## config.mk

```make
export PLATFORM = ihp-sg13g2
export DESIGN_NAME = seq_restoring_divider
export DESIGN_NICKNAME = d
export VERILOG_FILES = /design/src/rtl/seq_restoring_divider_pkg.sv /design/src/rtl/seq_restoring_divider_addsub_step.sv /design/src/rtl/seq_restoring_divider.sv
export SDC_FILE = /design/constraint.sdc
export NUM_CORES = 1
export LEC_CHECK = 0
export BUFFER_PORTS_ARGS = -buffer_cell sg13g2_buf_4
export CORE_MARGIN = 18
export CORE_UTILIZATION = 63
export DETAILED_ROUTE_END_ITERATION = 7
export MAX_ROUTING_LAYER = Metal4
export PLACE_DENSITY_LB_ADDON = 0.08
export REMOVE_ABC_BUFFERS = 1
export SKIP_CTS_REPAIR_TIMING = 1
export SYNTH_ARGS = -nofsm -noshare
export SYNTH_HDL_FRONTEND = slang
export SYNTH_HIERARCHICAL = 1
export SYNTH_SLANG_ARGS = --single-unit
export TNS_END_PERCENT = 30
```

## constraint.sdc

```tcl
create_clock -name clk -period 3.5 [get_ports clk]
set_input_delay 0.35 -clock clk [delete_from_list [all_inputs] [get_ports clk]]
set_output_delay 0.35 -clock clk [all_outputs]
set_load 0.1 [all_outputs]
```

## src/rtl/seq_restoring_divider_pkg.sv

```systemverilog
// Shared definitions for the sequential restoring divider:
// default width, FSM state encoding and step-counter sizing.
package seq_restoring_divider_pkg;

    localparam int DEF_WIDTH = 4;

    typedef enum logic [1:0] {
        ST_IDLE   = 2'd0,
        ST_CALC   = 2'd1,
        ST_FINISH = 2'd2
    } state_e;

    // Enough bits to count 0..w.
    function automatic int cnt_w(input int w);
        return $clog2(w + 1);
    endfunction

    localparam int DEF_CNT_W = cnt_w(DEF_WIDTH);

endpackage

```

## src/rtl/seq_restoring_divider_addsub_step.sv

```systemverilog
// Combinational add/subtract step shared with the adder unit.
// en=1 subtracts: b is inverted and en is the carry-in.
module addsub_step #(
    parameter int W = 5
) (
    input  logic [W-1:0] a,
    input  logic [W-1:0] b,
    input  logic         en,
    output logic [W-1:0] s,
    output logic         cout
);

    // Single W+1 bit add; the top bit is carry-out (no-borrow when subtracting).
    assign {cout, s} = {1'b0, a}
                     + {1'b0, b ^ {W{en}}}
                     + {{W{1'b0}}, en};

endmodule

```

## src/rtl/seq_restoring_divider.sv

```systemverilog
// Multi-cycle unsigned restoring divider, one shift/trial-subtract
// step per clock; divide-by-zero short-circuits straight to FINISH.
module seq_restoring_divider
    import seq_restoring_divider_pkg::*;
#(
    parameter int WIDTH = DEF_WIDTH
) (
    input  logic             clk,
    input  logic             rst_n,
    input  logic             start,
    input  logic [WIDTH-1:0] dividend,
    input  logic [WIDTH-1:0] divisor,
    output logic             busy,
    output logic             done,
    output logic [WIDTH-1:0] quotient,
    output logic [WIDTH-1:0] remainder,
    output logic             div_by_zero
);

    localparam int CW = cnt_w(WIDTH);
    localparam logic [CW-1:0] LAST_STEP = CW'(WIDTH - 1);

    state_e           state_q;
    logic [WIDTH-1:0] divisor_q;
    logic [WIDTH-1:0] q_q;
    logic [WIDTH:0]   r_q;
    logic [CW-1:0]    cnt_q;
    logic             busy_q;
    logic             done_q;
    logic             dbz_q;
    logic [WIDTH-1:0] quot_q;
    logic [WIDTH-1:0] rem_q;

    logic [WIDTH:0]   r_sh;
    logic [WIDTH:0]   t;
    logic             no_borrow;
    logic [WIDTH:0]   r_d;
    logic [WIDTH-1:0] q_d;

    addsub_step #(
        .W (WIDTH + 1)
    ) u_step (
        .a    (r_sh),
        .b    ({1'b0, divisor_q}),
        .en   (1'b1),
        .s    (t),
        .cout (no_borrow)
    );

    // One restoring step: shift {R,Q} left, keep the trial difference if it did not borrow.
    always_comb begin
        r_sh = {r_q[WIDTH-1:0], q_q[WIDTH-1]};
        r_d  = no_borrow ? t : r_sh;
        q_d  = {q_q[WIDTH-2:0], no_borrow};
    end

    // Control FSM with datapath registers and registered outputs.
    always_ff @(posedge clk or negedge rst_n) begin
        if (!rst_n) begin
            state_q   <= ST_IDLE;
            divisor_q <= '0;
            q_q       <= '0;
            r_q       <= '0;
            cnt_q     <= '0;
            busy_q    <= 1'b0;
            done_q    <= 1'b0;
            dbz_q     <= 1'b0;
            quot_q    <= '0;
            rem_q     <= '0;
        end else begin
            case (state_q)
                ST_IDLE: begin
                    if (start) begin
                        busy_q <= 1'b1;
                        if (divisor == '0) begin
                            state_q <= ST_FINISH;
                            done_q  <= 1'b1;
                            dbz_q   <= 1'b1;
                            quot_q  <= '1;
                            rem_q   <= dividend;
                        end else begin
                            state_q   <= ST_CALC;
                            dbz_q     <= 1'b0;
                            q_q       <= dividend;
                            divisor_q <= divisor;
                            r_q       <= '0;
                            cnt_q     <= '0;
                        end
                    end
                end
                ST_CALC: begin
                    r_q   <= r_d;
                    q_q   <= q_d;
                    cnt_q <= cnt_q + 1'b1;
                    if (cnt_q == LAST_STEP) begin
                        state_q <= ST_FINISH;
                        done_q  <= 1'b1;
                        quot_q  <= q_d;
                        rem_q   <= r_d[WIDTH-1:0];
                    end
                end
                ST_FINISH: begin
                    state_q <= ST_IDLE;
                    done_q  <= 1'b0;
                    busy_q  <= 1'b0;
                end
                default: begin
                    state_q <= ST_IDLE;
                    done_q  <= 1'b0;
                    busy_q  <= 1'b0;
                end
            endcase
        end
    end

    assign busy        = busy_q;
    assign done        = done_q;
    assign quotient    = quot_q;
    assign remainder   = rem_q;
    assign div_by_zero = dbz_q;

endmodule

```

==> metrics <==
Hold Crit Depth 2; worst setup path category flop to flop; Mapped Area 3060 µm²; Sequential Area between 1000 and 1500 µm²; Max VDD drop 3.27 mV; Worst-Skew Late Latency 0.21 ns; Max-cap violations 0; share of cells above drive strength 1 a little under an eighth; critical path endpoint category flop; final period utilization about half; Slowest Stage Delay on Critical Path 0.31 ns; Yosys Warn Count 4; Hold Crit Start quotient[1]$_DFFE_PN0P_; crit path DAT approximately 1.9 ns; Initial DRT Pass Iterations 4; worst-margin pin slew between 0.3 and 0.4 ns; clock slew at reported path FFs approximately 0.070 ns; number of global-route vias before repair approximately 1500; initial antenna violation count 0; CTS buffer count 5; port bufs 21; multi-input logic area about 1400 µm²; CP most frequent cell a22oi_1; Worst path depth 11; Critical Path Start Type flop; Max Slew Vio Count 0; Post-Place Setup Slack 1.75 ns; max frequency between 500 and 600 MHz; R2R cell count 11; vias around 1500; R2R Path Start divisor_q[0]$_DFFE_PN0P_; Max FO, Critical Path 7; # fillers 234; Fin Hold WS approximately 0.3 ns; CTS sink count 28; crit path time final about 1.8 ns; Slew HR a little under nine tenths; first-pass GRT wire length 8820 µm; fin worst setup slack around 1.7 ns; max-fanout violation count 0; final core occ between 70% and 80%; die footprint approximately 11000 µm²; Max clock buf depth 2; core area 4700 µm²; CTS tree built; Die Wd 106 µm; critical path cell sequence buf_1 -> nand2b_2 -> nand4_1 -> a22oi_1 -> nor3_1 -> nor2_1 -> o21ai_1 -> mux2_1 -> nand2_1 -> a22oi_1 -> a21o_1; final antenna-violating net count 0; DR WL/cell between 20 and 25 µm; Metal2 WL roughly 2800 µm; Slowest cell on crit path o21ai_1; Die Height about 110 µm; H-tree Lvls 2; fin area ~3400 µm²; Overflow after GRT 0; Initial Util between 60 and 70%; GPL Wtd Cong a little over 0.6; Cell Rows 18; DR vias/cell between 6 and 7; Metal3 Routed Length approximately 2300 µm; Setup TNS 0 ns; Worst Hold Class flop to flop; crit path launch divisor_q[0]$_DFFE_PN0P_; diodes inserted 0; PwrDens ~450 nW/µm²; # IOs 22; Placed Area roughly 3400 µm²; synthesis-to-finish area growth 11.1%; DR DRC count 0; routed wl Metal4 ~240 µm; RSZ-0062 raised after global routing false; clock root cell buf_2; status completed; Pleak 98.6 nW; worst path bufs/invs 1; Final nets between 200 and 250; Final setup viols 0; num tapcells 0; Clock Skew around 0.0014 ns; DRT iter0 DRCs roughly 140; dpl hpwl roughly 4300 µm; GRT Util Overall between 10% and 20%; Crit path max-delay family compound AO/OA/AOI/OAI gates; endpoints failing hold 0; Avg Cell Area, Syn 15.1 µm²; final wirelength around 5400 µm; critical path required time approximately 3.6 ns; post-synthesis cell count approximately 200; largest net degree at the start of global routing 18
## sequential cells by signal (all words and copies together) (netlist names), 2 cells and up
name and count:
cnt_q 3, remainder 4, divisor_q 4, quotient 4
state_q 2, q_q 4, r_q 4
## where the power goes
| group | switching [mW] | internal [mW] |
|---|---|---|
| sequential | 0.0839 | 0.627 |
| clock | 0.0621 | 0.0288 |
| combinational | 0.466 | 0.280 |
## tightest hold or removal path: stages (launching register included)
cell and delay [ns]:
dfrbpq_1 0.20, inv_1 0.03, a21oi_1 0.05
## routing by layer
metal   track usage (%)  share of wire, %  up-vias
Metal5                -                 0        -
Metal4            0.177               4.5        0
Metal3             10.4                43       56
Metal2             19.4                52      674
Metal1                -                 -      765
## stage by stage
stage | cells | power [mW]
after floorplan | 196 | 1.25
final | 235 | 1.55
after CTS | 235 | 1.55
after detailed placement | 230 | 1.46
after global placement | 230 | 1.43
after global routing | 235 | 1.64
## cell type report
| cell class | count | share of cell area, % |
|---|---|---|
| Sequential cell | 28 | 40.3 |
| Multi-Input combinational cell | 144 | 42.5 |
| Tie cell | 6 | 1.28 |
| Inverter | 18 | 2.88 |
| Timing Repair Buffer | 34 | 11.7 |
| Clock buffer | 5 | 1.33 |
## worst paths after layout
check                                           endpoint  slack [ns]
worst max-delay path            remainder[1]$_DFFE_PN0P_        1.72
worst max register to register  remainder[1]$_DFFE_PN0P_        1.72
worst min-delay path             quotient[1]$_DFFE_PN0P_        0.30
max in group asynchronous             r_q[2]$_DFFE_PN0P_        2.62
min in group asynchronous           cnt_q[2]$_DFFE_PN0P_        0.34
worst min register to register   quotient[1]$_DFFE_PN0P_        0.30
## cells in the final DEF, fill, tap and decap left out, drive strengths merged, types with 3 or more instances in the layout
master  instances
xor2            4
or2             5
o21ai          13
nor2           18
inv            18
mux2            8
a21o            8
xnor2           5
a21oi          22
nand2          21
tielo           3
tiehi           3
nand2b          6
nor3            7
buf            39
a22oi          11
nor2b           4
dfrbpq         28
No activity file was read; power rests on OpenSTA's default activity.
